File: src/rtl/spi_pkg.sv
// spi_pkg: shared SPI word size, mode encodings, MISO drive levels and slave FSM states
package spi_pkg;
  localparam int WORD_LENGTH = 8;
  localparam logic [1:0] MODE_POL_PHS_00 = 2'b00;
  localparam logic [1:0] MODE_POL_PHS_01 = 2'b01;
  localparam logic [1:0] MODE_POL_PHS_10 = 2'b10;
  localparam logic [1:0] MODE_POL_PHS_11 = 2'b11;
  localparam logic CONNECTED_FROM_SLAVE = 1'b1;
  localparam logic DISCONNECTED_FROM_SLAVE = 1'b0;
  typedef enum logic [1:0] {IDLE, SHIFT, DONE} slave_state_t;
endpackage

File: src/rtl/spi_sync_edge.sv
// spi_sync_edge: 2-FF synchronizer plus one delay stage yielding rise/fall pulses
module spi_sync_edge (
  input  logic clk,
  input  logic rst,
  input  logic i_async,
  output logic o_sync,
  output logic o_rise,
  output logic o_fall
);
  logic [2:0] r_sh;
  always_ff @(posedge clk) begin
    if (rst) r_sh <= '0;
    else r_sh <= {r_sh[1:0], i_async};
  end
  assign o_sync = r_sh[1];
  assign o_rise = r_sh[1] & ~r_sh[2];
  assign o_fall = ~r_sh[1] & r_sh[2];
endmodule

File: src/rtl/spi_slave.sv
// spi_slave: oversampled SPI slave, MSB-first full-duplex word transfer with tx holding register
module spi_slave #(
  parameter int WORD_LENGTH = spi_pkg::WORD_LENGTH,
  parameter logic [1:0] SPI_MODE = spi_pkg::MODE_POL_PHS_00
) (
  input  logic                   clk,
  input  logic                   rst,
  input  logic                   SCLK,
  input  logic                   MOSI,
  input  logic                   SSbar,
  output logic                   MISO,
  output logic                   miso_oe,
  input  logic [WORD_LENGTH-1:0] tx_data,
  input  logic                   tx_load,
  output logic                   tx_ready,
  output logic [WORD_LENGTH-1:0] rx_data,
  output logic                   rx_data_valid,
  output logic                   busy
);
  import spi_pkg::*;
  localparam int CW = $clog2(WORD_LENGTH);
  localparam logic CPOL = SPI_MODE[1];
  localparam logic CPHA = SPI_MODE[0];
  slave_state_t r_state;
  logic [CW-1:0] r_cnt;
  logic [WORD_LENGTH-1:0] r_hold, r_tx_sh, r_rx_sh, r_rx_data;
  logic [1:0] r_mosi_s;
  logic r_full, r_miso, r_rx_valid, r_sampled;
  logic w_sclk_sync, w_sclk_rise, w_sclk_fall, w_ss_sync, w_ss_rise, w_ss_fall;
  logic w_lead, w_trail, w_sample, w_shift, w_start;
  logic [WORD_LENGTH-1:0] w_word;
  spi_sync_edge u_sclk (.clk(clk), .rst(rst), .i_async(SCLK), .o_sync(w_sclk_sync), .o_rise(w_sclk_rise), .o_fall(w_sclk_fall));
  spi_sync_edge u_ss (.clk(clk), .rst(rst), .i_async(SSbar), .o_sync(w_ss_sync), .o_rise(w_ss_rise), .o_fall(w_ss_fall));
  // the synced level after an edge tells whether it left or returned to the CPOL idle level
  assign w_lead = (w_sclk_rise | w_sclk_fall) & (w_sclk_sync != CPOL);
  assign w_trail = (w_sclk_rise | w_sclk_fall) & (w_sclk_sync == CPOL);
  assign w_sample = CPHA ? w_trail : w_lead;
  // CPHA=0 ignores the trailing edge that closes the previous word until this word has sampled
  assign w_shift = CPHA ? w_lead : (w_trail & r_sampled);
  assign w_start = (r_state == IDLE && w_ss_fall) || (r_state == DONE && !w_ss_sync);
  assign w_word = r_full ? r_hold : '0;
  always_ff @(posedge clk) begin
    if (rst) begin
      r_state <= IDLE;
      r_cnt <= CW'(WORD_LENGTH - 1);
      r_hold <= '0;
      r_tx_sh <= '0;
      r_rx_sh <= '0;
      r_rx_data <= '0;
      r_mosi_s <= '0;
      r_full <= 1'b0;
      r_miso <= 1'b0;
      r_rx_valid <= 1'b0;
      r_sampled <= 1'b0;
    end else begin
      r_mosi_s <= {r_mosi_s[0], MOSI};
      r_rx_valid <= 1'b0;
      if (w_start) r_full <= 1'b0;
      else if (tx_load && !r_full) begin
        r_hold <= tx_data;
        r_full <= 1'b1;
      end
      if (w_start) begin
        r_state <= SHIFT;
        r_cnt <= CW'(WORD_LENGTH - 1);
        r_sampled <= 1'b0;
        r_tx_sh <= CPHA ? w_word : w_word << 1;
        r_miso <= CPHA ? 1'b0 : w_word[WORD_LENGTH-1];
      end else if (r_state == DONE || (r_state == SHIFT && w_ss_rise)) begin
        r_state <= IDLE;
        r_miso <= 1'b0;
      end else if (r_state == SHIFT) begin
        if (w_shift) begin
          r_miso <= r_tx_sh[WORD_LENGTH-1];
          r_tx_sh <= r_tx_sh << 1;
        end
        if (w_sample) begin
          r_rx_sh <= {r_rx_sh[WORD_LENGTH-2:0], r_mosi_s[1]};
          r_sampled <= 1'b1;
          r_cnt <= r_cnt - 1'b1;
          if (r_cnt == '0) begin
            r_rx_data <= {r_rx_sh[WORD_LENGTH-2:0], r_mosi_s[1]};
            r_rx_valid <= 1'b1;
            r_state <= DONE;
          end
        end
      end
    end
  end
  assign busy = (r_state != IDLE);
  assign miso_oe = busy ? CONNECTED_FROM_SLAVE : DISCONNECTED_FROM_SLAVE;
  assign MISO = r_miso;
  assign tx_ready = ~r_full;
  assign rx_data = r_rx_data;
  assign rx_data_valid = r_rx_valid;
endmodule

File: config.mk
export PLATFORM = ihp-sg13g2
export DESIGN_NAME = spi_slave
export DESIGN_NICKNAME = d
export VERILOG_FILES = /design/src/rtl/spi_pkg.sv /design/src/rtl/spi_sync_edge.sv /design/src/rtl/spi_slave.sv
export SDC_FILE = /design/constraint.sdc
export NUM_CORES = 1
export LEC_CHECK = 0
export ABC_AREA = 1
export BUFFER_PORTS_ARGS = -buffer_cell sg13g2_buf_1
export CAP_MARGIN = 20
export CORE_MARGIN = 25
export CORE_UTILIZATION = 40
export CTS_CLUSTER_DIAMETER = 40
export DETAILED_ROUTE_END_ITERATION = 16
export GPL_ROUTABILITY_DRIVEN = 0
export GPL_TIMING_DRIVEN = 0
export SLEW_MARGIN = 20
export SYNTH_ARGS = -nofsm -noshare
export SYNTH_HDL_FRONTEND = slang
export SYNTH_SLANG_ARGS = --single-unit
File: constraint.sdc
create_clock -name clk -period 1.4 [get_ports clk]
set_input_delay 0.07 -clock clk [delete_from_list [all_inputs] [get_ports clk]]
set_output_delay 0.07 -clock clk [all_outputs]
set_load 0.05 [all_outputs]
Yosys cells after proc, flatten, opt, wreduce, memory -nomap -nowiden

Index checks and enable logic that the tools add are counted.

Reduce and logical (&&, ||, !) cells: 28
Mux-type cells: 16
Bitwise operators: 17
Add/sub/neg operators: 1
Equal/unequal tests: 3

Operators by type and width:

| cell                                             | number |
|---|---|
| 2-to-1 mux 8 bit                                 | 5 |
| AND reduction 3 bit                              | 4 |
| nonzero test 3 bit                               | 4 |
| 2-to-1 mux 1 bit                                 | 11 |
| NOT 1 bit                                        | 9 |
| bitwise AND 1 bit                                | 7 |
| nonzero test 2 bit                               | 3 |
| AND reduction 5 bit                              | 1 |
| OR reduction 5 bit                               | 1 |
| logical AND 1 bit                                | 4 |
| AND reduction 2 bit                              | 2 |
| AND reduction 4 bit                              | 1 |
| zero test 3 bit                                  | 1 |
| OR reduction 3 bit                               | 1 |
| subtractor 3 x 1 -> 3 bit, second input constant | 1 |
| == test 2 x 1 -> 1 bit, second input constant    | 1 |
| == test 2 bit, second input constant             | 1 |
| zero test 1 bit                                  | 2 |
| zero test 2 bit                                  | 1 |
| logical OR 1 bit                                 | 2 |
| inequality test 2 bit, second input constant     | 1 |
| OR reduction 2 bit                               | 1 |
| OR 1 bit                                         | 1 |

Input bits: 14
Logic and storage cells: 79
Register bits after elaboration: 47
Output and inout port bits: 13

Depth between registers and ports, before layout

Depth after elaboration: 9
Depth in mapped cells: 9
Mapped depth without buffers: 8

Modules after synthesis

Synthesis repeated with hierarchy kept, for this count alone.

Cells, all modules: 263
Area total of the unflattened synthesis: 4089.7 um2

By module, submodules not included:

| module        | seq. area each (um2) | times used | cells each | area each (um2) |
|---|---|---|---|---|
| spi_slave     | 2008.5               | 1          | 237        | 3607.0 |
| spi_sync_edge | 147.0                | 2          | 13         | 241.3 |

Worst setup path before layout

OpenSTA, ideal clock, no wires.

Path kind: reg2reg
Start: reg r_state[1]
End: reg r_rx_data[7] (netlist: rx_data[7])
Required time: 1.280 ns
Path slack: 0.328 ns
Setup time: 0.120 ns
Arrival: 0.952 ns
Path buffers: 1
Cell stages (with the launch flop): 8
Clock period less this slack: 1.072 ns
Cells stage by stage: dfrbpq_1 > inv_1 > nand2_1 > nand2_1 > nand3_1 > buf_1 > nand2b_1 > nor2b_1

Cells in the longest elaborated chain, start to end: 5
Elaborated cells on any way between the ends: 11
Classes of those cells: eq/ne: 2; bitwise: 2; reduce/logical: 7

RTL lines:

| item                                        | RTL line                         | source |
|---|---|---|
| from (decl)                                 | spi_slave.sv:24                  | `slave_state_t r_state;` |
| from (signal assigned)                      | spi_slave.sv:44                  | `r_state <= IDLE;` |
| from (signal assigned)                      | spi_slave.sv:64                  | `r_state <= SHIFT;` |
| from (signal assigned)                      | spi_slave.sv:70                  | `r_state <= IDLE;` |
| == test 2 bit, or another cell as far along | spi_slave.sv:40, spi_slave.sv:69 |  |
| logical AND 1 bit, on equally long branches | spi_slave.sv:40, spi_slave.sv:69 |  |
| logical OR 1 bit, on equally long branches  | spi_slave.sv:40, spi_slave.sv:69 |  |
| NOT 1 bit (no line)                         | n/a                              |  |
| AND reduction 5 bit (no line) (*)           | n/a                              |  |
| to (signal assigned)                        | spi_slave.sv:82                  | `r_rx_data <= {r_rx_sh[WORD_LENGTH-2:0], r_mosi_s[1]};` |
| to (decl)                                   | spi_slave.sv:26                  | `logic [WORD_LENGTH-1:0] r_hold, r_tx_sh, r_rx_sh, r_rx_data;` |

Mark *: on every way between the ends. The rest lies on a longest branch, timed or not.
A chain may end at the register's enable or synchronous reset.

Worst setup path in the final report

Start: reg r_state[1]
End: reg r_rx_sh[5]

Cells in the longest elaborated chain, start to end: 5
Elaborated cells on any way between the ends: 11
Classes of those cells: eq/ne: 2; bitwise: 2; reduce/logical: 7

RTL lines:

| item                                        | RTL line                         | source |
|---|---|---|
| == test 2 bit, or another cell as far along | spi_slave.sv:40, spi_slave.sv:69 |  |
| logical AND 1 bit, on equally long branches | spi_slave.sv:40, spi_slave.sv:69 |  |
| logical OR 1 bit, on equally long branches  | spi_slave.sv:40, spi_slave.sv:69 |  |
| NOT 1 bit (no line)                         | n/a                              |  |
| AND reduction 4 bit (no line) (*)           | n/a                              |  |
| to (signal assigned)                        | spi_slave.sv:78                  | `r_rx_sh <= {r_rx_sh[WORD_LENGTH-2:0], r_mosi_s[1]};` |
| to (decl)                                   | spi_slave.sv:26                  |  |

Marks and branches as above.

==> results.tsv <==
metric	value	unit
status	complete, no violations	
HP Class	in2reg	
setup TNS	0	ns
DRC Markers	0	
largest net degree at the start of global routing	9	
vias in the first global route	1708	
# diodes	0	
Max FO, Critical Path	8	
Worst Skew	0.00760	ns
first-pass GRT wire length	10100	microns
crit-path leading delay family	simple AND/OR/NAND/NOR gates	
Setup WS pre-CTS	0.150	ns
Sink Count	47	
hold_sp	rst	
hpwl dp	4900	microns
max_cap viols	0	
Final Power	2490	uW
Final Cell Area	4700	sq um
number of synthesized register bits	47	
most frequent cells in the layout	nand2_1 (49), dfrbpq_1 (47), tiehi (47)	
crit path launch	r_state[1]$_SDFFE_PP0P_	
Max Root-Sink Buffers	2	
CTS tree	done	
CP max stage delay	0.21	ns
Metal4 routed WL	53	microns
Root Buffer	buf_4	
initial detailed-routing violation count	75	
crit path max-delay cell type	dfrbpq_1	
Core ar.	9300	sq um
setup violators final	0	
Seq/Total Area, Yosys	58.9	%
post-route setup slack	0.189	ns
Core Util, Final	50.6	%
ANT nets after route	0	
synth unique cells	21	
Tot GR Track Use	4.13	%
WP data required	1.52	ns
starting density of the core	42.0	%
crit start category	flip-flop	
WS Path Type	reg2reg	
IO Pins	27	
initial antenna violation count	0	
Final Cycle Share	86.5	%
f_max	0.826	GHz
RSZ-0062 raised after global routing	false	
PostCTS Resize Cnt	0	
clk slew on worst S/H paths	0.04	ns
Post-Synthesis Cells	247	
Port Buffers	26	
Num CTS Buffers	9	
Avg WL per Cell	18.1	microns
Tap Cells	0	
PD cells	530	nW/um^2
Slew HR	90.9	%
arrival time at the worst endpoint	1.33	ns
placed cell area	4510	sq um
DIE AREA	22200	sq um
Tmin final	1.21	ns
CP bufs+invs	4	
Worst Max-Slew Pin Slew	0.229	ns
vias per inst	4.83	
drt pass-1 iters	4	
Post-Route WL	6190	microns
Hold Fails Final Rpt	0	
Clk Latency, worst-skew pair	0.24	ns
share of layout cells above drive strength 1	6.41	%
fillers	569	
DRT Metal2 WL	3290	microns
Final nets	358	
Die Width	149	microns
Worst VDD drop	3880	uV
Metal3 wire len	2830	microns
Slew Viols, Final	0	
routed vias	1657	
die height	149	microns
Pleak	0.300	uW
YS warnings	1	
row count	25	
most common cell after layout, fill and taps aside	nand2_1	
Avg Synthesized Cell Area	15.8	sq um
synthesized area	3910	sq um
CTS H-tree lvls	3	
grt total ovfl	0	
crit path cell chain	nor2_2 -> inv_2 -> nand2_2 -> nand3_1 -> buf_4 -> nor2b_2 -> buf_4 -> buf_1 -> nand2_1 -> nand2_1 -> nor2b_1	
Worst R2R Start	r_state[1]$_SDFFE_PP0P_	
Crit. End Element	flip-flop	
pins over their fanout limit	0	
area delta synth->final	20.3	%
-- report_power, final --
| group | switching, uW | internal, uW | total [uW] |
|---|---|---|---|
| combinational | 78.2 | 42.0 | 120 |
| sequential | 11.3 | 1850 | 1860 |
| clock | 277 | 238 | 515 |
-- kinds of logic after synthesis --
logic type	Yosys count	synth area share, %
buf+inv	40	6.40
flops	47	58.9
other cells	1	0.186
xor+xnor	1	0.371
simple gates	122	25.7
compound gates	36	8.49
-- worst register-to-register path, stage delays in order, from the launching register on --
cell      delay (ns)
dfrbpq_1        0.21
nor2_2          0.09
inv_2           0.04
nand2_2         0.08
nand3_1         0.10
buf_4           0.11
nor2b_2         0.05
buf_4           0.09
buf_1           0.16
nand2_1         0.08
nand2_1         0.05
nor2b_1         0.04
-- metrics by stage --
step / hold WS [ns] / cells
floorplan: 0.123 / 293
global placement: 0.218 / 319
detailed placement: 0.217 / 329
CTS: 0.0105 / 342
global route: 0.0136 / 343
finish: 0.0133 / 343
-- final timing paths --
check,end,depth (start not counted),slack (ns)
max,r_rx_sh[5]$_SDFFE_PP0P_,11,0.19
min,r_state[0]$_SDFFE_PP0P_,2,0.01
max reg2reg,r_rx_sh[5]$_SDFFE_PP0P_,11,0.19
min reg2reg,u_sclk.r_sh[1]$_SDFF_PP0_,1,0.26
-- synthesized netlist by cell type --
library cell,n,area (sq um)
inv_2,1,7.26
a21oi_1,19,172
nor2b_2,2,25.4
nand3_1,26,236
a221oi_1,1,14.5
buf_2,3,27.2
nand2_1,49,356
tiehi,1,7.26
buf_4,1,14.5
o21ai_1,16,145
nand4_1,1,10.9
dfrbpq_1,47,2300
buf_1,6,43.5
nand2_2,2,21.8
nor2_2,3,32.7
nor2b_1,16,145
inv_1,29,158
xnor2_1,1,14.5
nand2b_1,4,36.3
nor2_1,18,131
or2_1,1,9.07
-- state kept, by name, indices dropped and copies added, names as in the netlist, 2 cells and up --
| name | flops |
|---|---|
| u_ss.r_sh | 3 |
| r_state | 2 |
| r_hold | 8 |
| r_tx_sh | 7 |
| r_cnt | 3 |
| rx_data | 8 |
| r_mosi_s | 2 |
| r_rx_sh | 7 |
| u_sclk.r_sh | 3 |
-- per-layer routing --
layer | share of wire (%) | track usage, %
Metal2 | 53 | 10.1
Metal3 | 46 | 6.78
Metal4 | 0.86 | 0
Metal5 | 0.23 | 0
-- layout make-up --
type	count	area (sq um)	share of cell area, %
multi-input cells	159	1350	28.7
clock buffers	9	131	2.78
plain buffers	10	85.3	1.81
tie cells	47	341	7.25
flip-flops and latches	47	2300	48.9
clock inverters	1	5.44	0.116
inverters	30	165	3.51
repair buffers	40	325	6.90
-- what timing repair did --
item                                    4_1_cts  5_1_grt
endpoints found under the setup margin        0        7
hold endpoints to repair                      3        0
hold buffers                                  3        0
setup buffers                                 0        1
No activity file was read; power rests on OpenSTA's default activity.
